===== src/rtl/shift_transmitter.sv =====
// Parallel-to-serial shifter for the JTAG data path: accepts a word on ready/load and shifts it out on enable.
// Optional full-duplex capture of a serial input is enabled by defining SHIFT_TRANSMITTER_CAPTURE_EN.
module shift_transmitter #(
  parameter int unsigned WIDTH     = 32,
  parameter bit          LSB_FIRST = 1'b0
) (
  input  logic                           clk,
  input  logic                           reset,
  input  logic                           load,
  input  logic [WIDTH-1:0]               in,
  output logic                           ready,
  input  logic                           enable,
  output logic                           out,
  output logic                           done,
  output logic                           busy,
  output logic [$clog2(WIDTH+1)-1:0]     bits_left
`ifdef SHIFT_TRANSMITTER_CAPTURE_EN
  ,
  input  logic                           sin,
  output logic [WIDTH-1:0]               captured,
  output logic                           captured_valid
`endif
);

  localparam int unsigned CW = $clog2(WIDTH + 1);

  localparam logic [0:0] IDLE  = 1'b0;
  localparam logic [0:0] SHIFT = 1'b1;

  logic [0:0]       state, state_next;
  logic [WIDTH-1:0] sr, sr_next;
  logic             out_next;
  logic             done_next;
  logic [CW-1:0]    bits_next;

`ifdef SHIFT_TRANSMITTER_CAPTURE_EN
  logic [WIDTH-1:0] cap, cap_next;
  logic [WIDTH-1:0] captured_next;
  logic             captured_valid_next;
`endif

  // Handshake status is decoded straight from the state register.
  assign ready = (state == IDLE);
  assign busy  = ~ready;

  // Next-state and datapath update; done is a pulse so it defaults low.
  always_comb begin
    state_next = state;
    sr_next    = sr;
    out_next   = out;
    done_next  = 1'b0;
    bits_next  = bits_left;
`ifdef SHIFT_TRANSMITTER_CAPTURE_EN
    cap_next            = cap;
    captured_next       = captured;
    captured_valid_next = 1'b0;
`endif
    case (state)
      IDLE: begin
        if (load) begin
          sr_next    = in;
          bits_next  = CW'(WIDTH);
          state_next = SHIFT;
        end
      end
      SHIFT: begin
        if (enable && (bits_left != CW'(0))) begin
          out_next  = LSB_FIRST ? sr[0] : sr[WIDTH-1];
          sr_next   = LSB_FIRST ? (sr >> 1) : (sr << 1);
          bits_next = bits_left - CW'(1);
`ifdef SHIFT_TRANSMITTER_CAPTURE_EN
          // First received bit lands where the first sent bit came from.
          cap_next = LSB_FIRST ? ((cap >> 1) | (WIDTH'(sin) << (WIDTH - 1)))
                               : ((cap << 1) | WIDTH'(sin));
`endif
          if (bits_left == CW'(1)) begin
            done_next  = 1'b1;
            state_next = IDLE;
`ifdef SHIFT_TRANSMITTER_CAPTURE_EN
            captured_next       = cap_next;
            captured_valid_next = 1'b1;
`endif
          end
        end
      end
    endcase
  end

  always_ff @(posedge clk) begin
    if (reset) begin
      state     <= IDLE;
      sr        <= '0;
      out       <= 1'b0;
      done      <= 1'b0;
      bits_left <= '0;
`ifdef SHIFT_TRANSMITTER_CAPTURE_EN
      cap            <= '0;
      captured       <= '0;
      captured_valid <= 1'b0;
`endif
    end else begin
      state     <= state_next;
      sr        <= sr_next;
      out       <= out_next;
      done      <= done_next;
      bits_left <= bits_next;
`ifdef SHIFT_TRANSMITTER_CAPTURE_EN
      cap            <= cap_next;
      captured       <= captured_next;
      captured_valid <= captured_valid_next;
`endif
    end
  end

endmodule

===== config.mk =====
export PLATFORM = ihp-sg13g2
export DESIGN_NAME = shift_transmitter
export DESIGN_NICKNAME = d
export VERILOG_FILES = /design/src/rtl/shift_transmitter.sv
export SDC_FILE = /design/constraint.sdc
export NUM_CORES = 1
export LEC_CHECK = 0
export ABC_AREA = 1
export ABC_CLOCK_PERIOD_IN_PS = 2600
export BUFFER_PORTS_ARGS = -buffer_cell sg13g2_buf_2
export CAP_MARGIN = 10
export CORE_MARGIN = 20
export CORE_UTILIZATION = 40
export CTS_CLUSTER_SIZE = 7
export DETAILED_ROUTE_END_ITERATION = 10
export GPL_ROUTABILITY_DRIVEN = 0
export GPL_TIMING_DRIVEN = 1
export SKIP_LAST_GASP = 1
export SLEW_MARGIN = 10
export SYNTH_ARGS = -nofsm -noshare
export SYNTH_HDL_FRONTEND = slang
export SYNTH_SLANG_ARGS = --single-unit

===== constraint.sdc =====
create_clock -name clk -period 2.6 [get_ports clk]
set_input_delay 0.26 -clock clk [delete_from_list [all_inputs] [get_ports clk]]
set_output_delay 0.26 -clock clk [all_outputs]
set_load 0.02 [all_outputs]

Word-level counts from Yosys, hierarchy flattened
Cells that the tools add are included.

Equality and inequality tests: 3. Reductions and logical operators: 5. $add $sub $neg: 1. Multiplexer cells: 11. Bitwise operators: 2.

Operator list (number): $mux 32 (2); $pmux 32 s2 (1); $mux 6 (2); $pmux 6 s2 (1); $eq 6x1->1 const B (1); $reduce_bool 6->1 (1); $sub 6x1->6 const B (1); $mux 1 (4); $reduce_and 2->1 (2); $reduce_or 3->1 (1); $ne 2x1->1 const B (1); $ne 2x2->1 const B (1); $not 1->1 (2); $pmux 1 s2 (1); $logic_and 1x1->1 (1).

Flip-flop bits (word level): 41. Output and inout bits: 10. Word-level logic and storage cells: 27.

Logic depth before layout (Yosys ltp)
Gate-level depths: netlist of the first run.

Word-level depth: 4. Depth in mapped cells: 9. Gate-level depth less buffers: 7.

Least setup slack after synthesis of the first run
No wires, ideal clock.

Kind: flip-flop to flip-flop. Start: register state. End: register bits_left[1]. Required time: 2474 ps. Setup time: 126 ps. Path slack: 1519 ps. Cell stages (with the launch flop): 7. Period minus slack after synthesis: 1081 ps. Data arrival time: 955 ps. Cells stage by stage: dfrbpq_1 inv_1 nand2_1 buf_1 buf_1 nand3_1 a21oi_1.

Cells in the longest elaborated chain, start to end: 3. Elaborated cells between the ends (all ways): 5. Classes of those cells: eq/ne (2); mux (1); bitwise (1); reduce/logical (1).

Ends and longest elaborated chain: start: declaration (RTL line 30) `logic [0:0] state, state_next;`; start signal: assignment (RTL line 102) `state <= state_next;`; $not 1->1 *; net ready (RTL line 11) `output logic ready,`; $ne 2x2->1 (no source line); $reduce_and 2->1 (no source line); end signal: assignment (RTL line 106) `bits_left <= bits_next;`; end: declaration (RTL line 16) `output logic [$clog2(WIDTH+1)-1:0] bits_left`.

The timed path passes the listed nets; every way through them passes the cells marked *. A chain may end at the register's enable or synchronous reset.

Final worst setup path of the first run
Start: register bits_left[1]. End: register sr[20].

Cells in the longest elaborated chain, start to end: 4.

Ends and longest elaborated chain: $reduce_bool 6->1 (RTL line 67) `if (enable && (bits_left != CW'(0))) begin`; $logic_and 1x1->1 (RTL line 67); $ne 2x1->1 (no source line); $reduce_and 2->1 (no source line); end signal: assignment (RTL line 103) `sr <= sr_next;`; end: declaration (RTL line 31) `logic [WIDTH-1:0] sr, sr_next;`.

No other way between the ends.

==> impl_metrics.env, run 1 <==
export IMPL_track_usage_pct=5.485
export IMPL_peakVddDrop_mv=3.753
export IMPL_cap_violations=0
export IMPL_die_width_um=145.2
export IMPL_ys_warn_count=1
export IMPL_gr_total_overflow=0
export IMPL_fmax_mhz=694.7
export IMPL_synthToLayoutAreaGrowth_pct=19.86
export IMPL_number_of_cells_upsized_or_downsized_after_cts=0
export IMPL_drv_fanout=0
export IMPL_maxSlewHeadroom_pct=89.14
export IMPL_hold_path_class="in -> reg"
export IMPL_final_setup_viol_count=0
export IMPL_rsz0062_at_grt="no"
export IMPL_worst_setup_path_start_kind="flip-flop"
export IMPL_synthCells=336
export IMPL_cts_root_buffer="buf_4"
export IMPL_boundary_pin_count=46
export IMPL_routed_wire_length_per_instance_um=18.03
export IMPL_initial_core_util_pct=41.49
export IMPL_whs_path_depth=3
export IMPL_dr_first_iter_drc_count=109
export IMPL_outcome="complete, no violations"
export IMPL_metal3_wirelength_mm=3.467
export IMPL_commonest_cells_after_routing_fill_and_taps_aside="79 x nand2_1, 63 x nor2b_1, 45 x inv_1, 45 x buf_2"
export IMPL_final_min_clock_period_ps=1439
export IMPL_numClockSinks=41
export IMPL_maximum_number_of_pins_on_one_net_before_global_route_repair=9
export IMPL_final_max_slew_violation_count=0
export IMPL_port_buffer_count=45
export IMPL_routed_via_density=4.879
export IMPL_finalNetCount=476
export IMPL_fin_crit_sh_pct=55.36
export IMPL_cts_hold_repair_buffers=0
export IMPL_wl_metal2_mm=4.337
export IMPL_num_tap_cells=0
export IMPL_yosysTopAreaCellShare_pct=45.33
export IMPL_firstDrtPassIters=4
export IMPL_worst_endpoint_required_ps=2710
export IMPL_cts_path_max_buffers=2
export IMPL_post_route_drc_count=0
export IMPL_vias=2171
export IMPL_post_synth_cell_area_avg_sq_um=13.19
export IMPL_rows=27
export IMPL_n_antenna_cell=0
export IMPL_totalNegativeSetupSlack_ps=0
export IMPL_power_per_cell_area_nw_per_um2=272.1
export IMPL_power_total_mw=1.445
export IMPL_clock_skew_final_ps=3.795
export IMPL_final_layout_size_suffix_gt1_share_pct=12.81
export IMPL_tritoncts_clock_tree="built"
export IMPL_coreArea_sq_um=10680
export IMPL_yosys_register_bits=41
export IMPL_grt_pass1_vias=2251
export IMPL_design_die_area_sq_um=21100
export IMPL_clk_pin_slew_worst_paths_ps=40
export IMPL_register_to_register_path_depth=8
export IMPL_setup_worst_path_end_class="flip-flop"
export IMPL_cts_setup_buffers=0
export IMPL_grt_antenna_before_repair=0
export IMPL_cp_data_arrival_time_ps=1550
export IMPL_critPathKind="reg -> reg"
export IMPL_level_count_of_the_clock_h_tree=3
export IMPL_synth_seq_area_share_pct=45.33
export IMPL_synthDistinctLibCells=19
export IMPL_insertion_delay_ps=220
export IMPL_place_detailed_instances=429
export IMPL_yosys_area_top_type="dfrbpq_1"
export IMPL_final_hold_violating_endpoints=0
export IMPL_non_filler_instance_count_after_layout=445
export IMPL_synthesis_area_sq_um=4431
export IMPL_final_common_cell="nand2_1"
export IMPL_number_of_nets_still_failing_antenna_checks_after_routing=0
export IMPL_path_max_fanout=8
export IMPL_power_leakage_nw=349.8
export IMPL_route_final_wire_length_mm=8.023
export IMPL_wl_metal4_um=206
export IMPL_tritoncts_num_buffers=9
export IMPL_die_height_um=145.2
export IMPL_grt_pass1_wl_mm=13.41
export IMPL_tightestPinTransition_ps=272.4
export IMPL_detailed_place_hpwl_mm=6.327
export IMPL_synthTopCellsByArea="dfrbpq_1 45%, nand2_1 13%, nor2b_1 13%"
[final timing paths]
path | startpoint | to | slack, ps
max | bits_left[1] | sr[20] | 1160
min | enable | done | 250
max reg2reg | bits_left[1] | sr[20] | 1160
min reg2reg | out | out | 310
[logic make-up after synthesis]
| kind of cell | share of synthesized area, % |
|---|---|
| flops | 45.33 |
| simple gates | 36.00 |
| xor+xnor | 0.9828 |
| buf+inv | 9.459 |
| other cells | 0.1638 |
| compound gates | 8.067 |
[metrics by stage]
stage                     util [%]  setup WS [ps]  hold slack (ps)  instance area [sq um]
after floorplan                  -           1519            290.5                   4721
after global placement       48.15           1259            315.2                   5142
after detailed placement     48.15           1157            305.6                   5142
after CTS                    49.73           1152            232.6                   5311
after global routing         49.73           1002            227.2                   5311
final                        49.73           1161            248.0                   5311
[cell usage after synthesis]
master,instances
or2_1,1
tiehi,1
inv_1,38
buf_1,15
nand2_1,79
buf_8,1
xnor2_1,3
nor2_1,3
buf_4,3
a21oi_1,38
buf_2,4
a21o_1,1
nand3_1,39
nor3_2,1
nor2_2,1
dfrbpq_1,41
nor2b_1,63
nor3_1,3
nand2_2,1
[final cells by class]
| class | instances | area (sq um) |
|---|---|---|
| timing repair buffer | 76 | 633.2 |
| multi-input combinational | 233 | 1996 |
| clock buffer | 9 | 130.6 |
| tie | 41 | 297.6 |
| inverter | 38 | 206.8 |
| sequential | 41 | 2009 |
| fill | 683 | 5369 |
| clock inverter | 7 | 38.10 |
[registers in the layout, summed over array words and instances, names as in the netlist]
| signal | cells |
|---|---|
| sr | 32 |
| done | 1 |
| state | 1 |
| bits_left | 6 |
| out | 1 |
[layer usage]
layer / share of wire, % / GRT usage (%) / up-vias
Metal2: 54 / 14.17 / 887
Metal4: 2.6 / 0 / 2
Metal1: - / - / 1244
Metal5: 0.15 / 0 / -
Metal3: 43 / 8.458 / 38
[power by group]
group | total, mW | switching, mW | internal (mW)
logic | 0.221 | 0.118 | 0.102
registers | 0.941 | 0.0201 | 0.920
clock network | 0.284 | 0.148 | 0.135
total | 1.44 | 0.286 | 1.16
[critical path: stages (launching register included)]
cell and delay (ps):
dfrbpq_1 240, nor2_2 80, nand3_1 70, nand3_1 240, nand2_2 150, buf_1 190, buf_1 200, nand2_1 80
nor2b_1 80
Power figures use the tool's default switching activity.
==> run 2: changes to the inputs <==
Settings changed: ABC_CLOCK_PERIOD_IN_PS 2600 to 1300.
Clock period 2.6 ns to 1.3 ns, I/O delays scaled along.
==> impl_metrics.env, run 2 (same netlist as run 1, synthesis figures left out) <==
export IMPL_final_hold_violating_endpoints=0
export IMPL_largest_register_ff_count=32
export IMPL_fmax_mhz=843.3
export IMPL_final_setup_viol_count=0
export IMPL_synthToLayoutAreaGrowth_pct=21.29
export IMPL_level_count_of_the_clock_h_tree=3
export IMPL_drv_fanout=0
export IMPL_combinationalPowerShare_pct=15.6
export IMPL_gr_total_overflow=0
export IMPL_totalNegativeSetupSlack_ps=0
export IMPL_boundary_pin_count=46
export IMPL_num_tap_cells=0
export IMPL_outcome="complete, no violations"
export IMPL_routed_wire_length_per_instance_um=18.30
export IMPL_setup_worst_path_end_class="flip-flop"
export IMPL_grt_antenna_before_repair=0
export IMPL_routed_via_density=4.849
export IMPL_tritoncts_clock_tree="built"
export IMPL_top_regs="sr x32, bits_left x6"
export IMPL_tritoncts_num_buffers=9
export IMPL_tightestPinTransition_ps=182.6
export IMPL_worst_hold_slack_ps=93.32
export IMPL_max_flop_register="sr"
export IMPL_firstDrtPassIters=4
export IMPL_die_width_um=145.2
export IMPL_finalNetCount=480
export IMPL_final_min_clock_period_ps=1186
export IMPL_rsz0062_at_grt="no"
export IMPL_maximum_number_of_pins_on_one_net_before_global_route_repair=9
export IMPL_cts_setup_buffers=0
export IMPL_power_sequential_fraction_pct=64.6
export IMPL_placement_setup_worst_slack_ps=61.45
export IMPL_vias=2177
export IMPL_port_buffer_count=45
export IMPL_route_final_wire_length_mm=8.215
export IMPL_commonest_cells_after_routing_fill_and_taps_aside="79 x nand2_1, 63 x nor2b_1, 55 x buf_2"
export IMPL_maxSlewHeadroom_pct=92.72
export IMPL_dr_first_iter_drc_count=105
export IMPL_number_of_cells_upsized_or_downsized_after_cts=0
export IMPL_final_layout_size_suffix_gt1_share_pct=15.14
export IMPL_clk_pin_slew_worst_paths_ps=40
export IMPL_detailed_place_hpwl_mm=6.526
export IMPL_grt_pass1_wl_mm=13.72
export IMPL_power_clock_fraction_pct=19.8
export IMPL_cap_violations=0
export IMPL_switching_part_of_the_total_pct=20.14
export IMPL_post_route_drc_count=0
export IMPL_n_antenna_cell=0
export IMPL_fin_crit_sh_pct=91.22
export IMPL_cts_hold_repair_buffers=0
export IMPL_power_leakage_nw=350.7
export IMPL_final_max_slew_violation_count=0
export IMPL_hold_path_class="in -> reg"
export IMPL_power_per_cell_area_nw_per_um2=542.3
export IMPL_numClockSinks=41
export IMPL_path_max_fanout=8
export IMPL_wl_metal4_um=129
export IMPL_wl_metal2_mm=4.513
export IMPL_critPathKind="reg -> reg"
export IMPL_final_common_cell="nand2_1"
export IMPL_coreArea_sq_um=10680
export IMPL_power_switching_mw=0.5869
export IMPL_cts_root_buffer="buf_4"
export IMPL_worst_endpoint_required_ps=1410
export IMPL_clock_skew_final_ps=4.916
export IMPL_layout_setup_ws_ps=114.2
export IMPL_internal_power_mw=2.327
export IMPL_cp_data_arrival_time_ps=1300
export IMPL_insertion_delay_ps=230
export IMPL_track_usage_pct=5.721
export IMPL_metal3_wirelength_mm=3.566
export IMPL_cts_path_max_buffers=2
export IMPL_worst_setup_path_start_kind="flip-flop"
export IMPL_grt_pass1_vias=2279
export IMPL_die_height_um=145.2
export IMPL_peakVddDrop_mv=5.288
export IMPL_number_of_nets_still_failing_antenna_checks_after_routing=0
export IMPL_rows=27
export IMPL_design_die_area_sq_um=21100
export IMPL_initial_core_util_pct=41.49
-- run 2: power groups by stage --
stage | clock, mW | combinational (mW) | sequential [mW]
CTS | 0.600 | 0.455 | 1.88
global route | 0.653 | 0.519 | 1.89
global placement | 0 | 0.445 | 1.90
finish | 0.577 | 0.456 | 1.88
detailed placement | 0 | 0.453 | 1.90
floorplan | 0 | 0.329 | 1.90
-- run 2: layout make-up --
| type | instances | area [sq um] |
|---|---|---|
| Timing Repair Buffer | 80 | 696.7 |
| Multi-Input combinational cell | 233 | 1996 |
| Inverter | 38 | 206.8 |
| Clock buffer | 9 | 130.6 |
| Clock inverter | 7 | 38.10 |
| Sequential cell | 41 | 2009 |
| Fill cell | 669 | 5305 |
| Tie cell | 41 | 297.6 |
-- run 2: final timing paths --
path | startpoint | endpoint | slack [ps] | cells past startpoint
hold reg to reg | out | out | 310 | 2
setup / recovery | bits_left[3] | sr[27] | 110 | 7
hold / removal | enable | done | 90 | 3
setup reg to reg | bits_left[3] | sr[27] | 110 | 7
-- run 2: metal layers --
metal	share of wire, %	global-route usage [%]
Metal5	0.061	0
Metal4	1.6	0
Metal3	43	8.721
Metal2	55	14.91
-- run 2: stage by stage --
| step | instances | total power, mW | cell area, sq um | util [%] |
|---|---|---|---|---|
| 2_1_floorplan | 376 | 2.226 | 4721 | - |
| 3_3_place_gp | 433 | 2.348 | 5196 | 48.66 |
| 3_5_place_dp | 433 | 2.358 | 5196 | 48.66 |
| 4_1_cts | 449 | 2.938 | 5365 | 50.24 |
| 5_1_grt | 449 | 3.061 | 5374 | 50.32 |
| 6_report | 449 | 2.914 | 5374 | 50.32 |
-- run 2: worst max-delay path, stage by stage, from the launching register on --
cell	delay, ps
dfrbpq_1	230
nor3_2	140
nand3_1	120
nand3_1	90
nand2_2	140
buf_1	180
nand2_1	50
nor2b_1	100
==> run 3: changes to the inputs <==
Settings changed: ABC_CLOCK_PERIOD_IN_PS 1300 to 1500, CORE_MARGIN 20 to unset, SETUP_SLACK_MARGIN set to 0.2.
Clock period 1.3 ns to 1.5 ns, I/O delays scaled along.
==> impl_metrics.env, run 3 (same netlist as run 1, synthesis figures left out) <==
export IMPL_outcome="complete, no violations"
export IMPL_commonest_cells_after_routing_fill_and_taps_aside="79 x nand2_1, 63 x nor2b_1, 52 x buf_2"
export IMPL_rows=27
export IMPL_clk_pin_slew_worst_paths_ps=50
export IMPL_track_usage_pct=5.642
export IMPL_coreArea_sq_um=10680
export IMPL_fin_crit_sh_pct=78.96
export IMPL_maxSlewHeadroom_pct=92.94
export IMPL_fill_cells=654
export IMPL_insertion_delay_ps=230
export IMPL_port_buffer_count=45
export IMPL_place_detailed_instances=433
export IMPL_critPathKind="reg -> reg"
export IMPL_totalNegativeSetupSlack_ps=0
export IMPL_maximum_number_of_pins_on_one_net_before_global_route_repair=9
export IMPL_place_area_sq_um=5178
export IMPL_cap_violations=0
export IMPL_drv_fanout=0
export IMPL_route_final_wire_length_mm=7.931
export IMPL_peakVddDrop_mv=6.250
export IMPL_top_regs="sr x32, bits_left x6"
export IMPL_level_count_of_the_clock_h_tree=3
export IMPL_cp_data_arrival_time_ps=1300
export IMPL_path_max_fanout=8
export IMPL_cts_path_max_buffers=2
export IMPL_die_width_um=140.2
export IMPL_design_die_area_sq_um=19670
export IMPL_layout_setup_ws_ps=315.7
export IMPL_number_of_nets_still_failing_antenna_checks_after_routing=0
export IMPL_cts_root_buffer="buf_4"
export IMPL_worstPathCellList="nor3_2 -> nand3_1 -> nand3_1 -> buf_2 -> buf_2 -> buf_4 -> nand3_1 -> nand2_1 -> nor2b_1"
export IMPL_rsz0062_at_grt="no"
export IMPL_power_leakage_nw=350.5
export IMPL_worst_setup_path_start_kind="flip-flop"
export IMPL_die_height_um=140.2
export IMPL_hold_path_class="in -> reg"
export IMPL_grt_pass1_wl_mm=12.60
export IMPL_gr_total_overflow=0
export IMPL_initial_core_util_pct=41.49
export IMPL_non_filler_instance_count_after_layout=453
export IMPL_routed_via_density=4.837
export IMPL_final_layout_size_suffix_gt1_share_pct=14.35
export IMPL_final_common_cell="nand2_1"
export IMPL_grt_pass1_vias=2131
export IMPL_largest_register_ff_count=32
export IMPL_finalInstanceArea_sq_um=5389
export IMPL_vias=2191
export IMPL_critical_path_top_cell_by_count="nand3_1"
export IMPL_tritoncts_num_buffers=9
export IMPL_detailed_place_hpwl_mm=6.186
export IMPL_final_max_slew_violation_count=0
export IMPL_grt_antenna_before_repair=0
export IMPL_placement_setup_worst_slack_ps=225.8
export IMPL_tightestPinTransition_ps=177.0
export IMPL_numClockSinks=41
export IMPL_setup_worst_path_end_class="flip-flop"
export IMPL_synthToLayoutAreaGrowth_pct=21.62
export IMPL_final_hold_violating_endpoints=0
export IMPL_tritoncts_clock_tree="built"
export IMPL_post_route_drc_count=0
export IMPL_final_min_clock_period_ps=1184
export IMPL_finalNetCount=484
export IMPL_power_per_cell_area_nw_per_um2=468.2
export IMPL_dr_first_iter_drc_count=112
export IMPL_routed_wire_length_per_instance_um=17.51
export IMPL_clock_skew_final_ps=4.116
export IMPL_critical_path_max_stage_delay_ps=220
export IMPL_worst_endpoint_required_ps=1620
export IMPL_boundary_pin_count=46
export IMPL_max_flop_register="sr"
export IMPL_cts_hold_repair_buffers=0
export IMPL_fmax_mhz=844.3
export IMPL_critical_path_slowest_cell="dfrbpq_1"
export IMPL_final_setup_viol_count=0
export IMPL_num_tap_cells=0
export IMPL_n_antenna_cell=0
export IMPL_power_total_mw=2.523
export IMPL_firstDrtPassIters=4
[run 3: cell count changes in the layout (fill, tap and decap cells not counted), sizes merged]
cell / change
buf: +4
[run 3: cell type report]
class	instances	area [sq um]	share of cell area, %
multi-input combinational	233	1996	37.04
tie	41	297.6	5.522
inverter	38	206.8	3.838
clock inverter	7	38.10	0.7071
clock buffer	9	130.6	2.424
sequential	41	2009	37.27
timing repair buffer	84	711.2	13.20
[run 3: stage by stage]
stage          utilization [%]  hold WS [ps]
2_1_floorplan                -         262.3
6_report                 50.46         123.4
3_3_place_gp             48.49         313.9
3_5_place_dp             48.49         311.7
4_1_cts                  50.07         106.4
5_1_grt                  50.46         96.59
[run 3: repair_timing]
| action | CTS | global route |
|---|---|---|
| hold endpoints to repair | 0 | 0 |
| setup buffers | 0 | 4 |
| resized for setup | 0 | 5 |
| endpoints found under the setup margin | 0 | 21 |
[run 3: final timing paths]
check	start	slack, ps	endpoint	cells past startpoint
min reg2reg	sr[31]	330	out	2
max reg2reg	bits_left[4]	320	sr[4]	9
min	enable	120	done	3
max	bits_left[4]	320	sr[4]	9
[run 3: report_power, final]
part,total (mW),switching [mW],internal [mW]
clock network,0.499,0.264,0.235
registers,1.63,0.0347,1.60
logic,0.394,0.207,0.186
[run 3: critical path, delay by kind of cell (launching register included)]
| kind | cells | cell delay (ps) |
|---|---|---|
| buf+inv | 3 | 350 |
| flops | 1 | 220 |
| simple gates | 6 | 490 |
[run 3: layer usage]
metal,vias up,track usage [%],routed length [um]
Metal4,0,0,101
Metal1,1265,-,-
Metal3,31,9.045,3449
Metal5,-,0,0
Metal2,895,14.12,4380
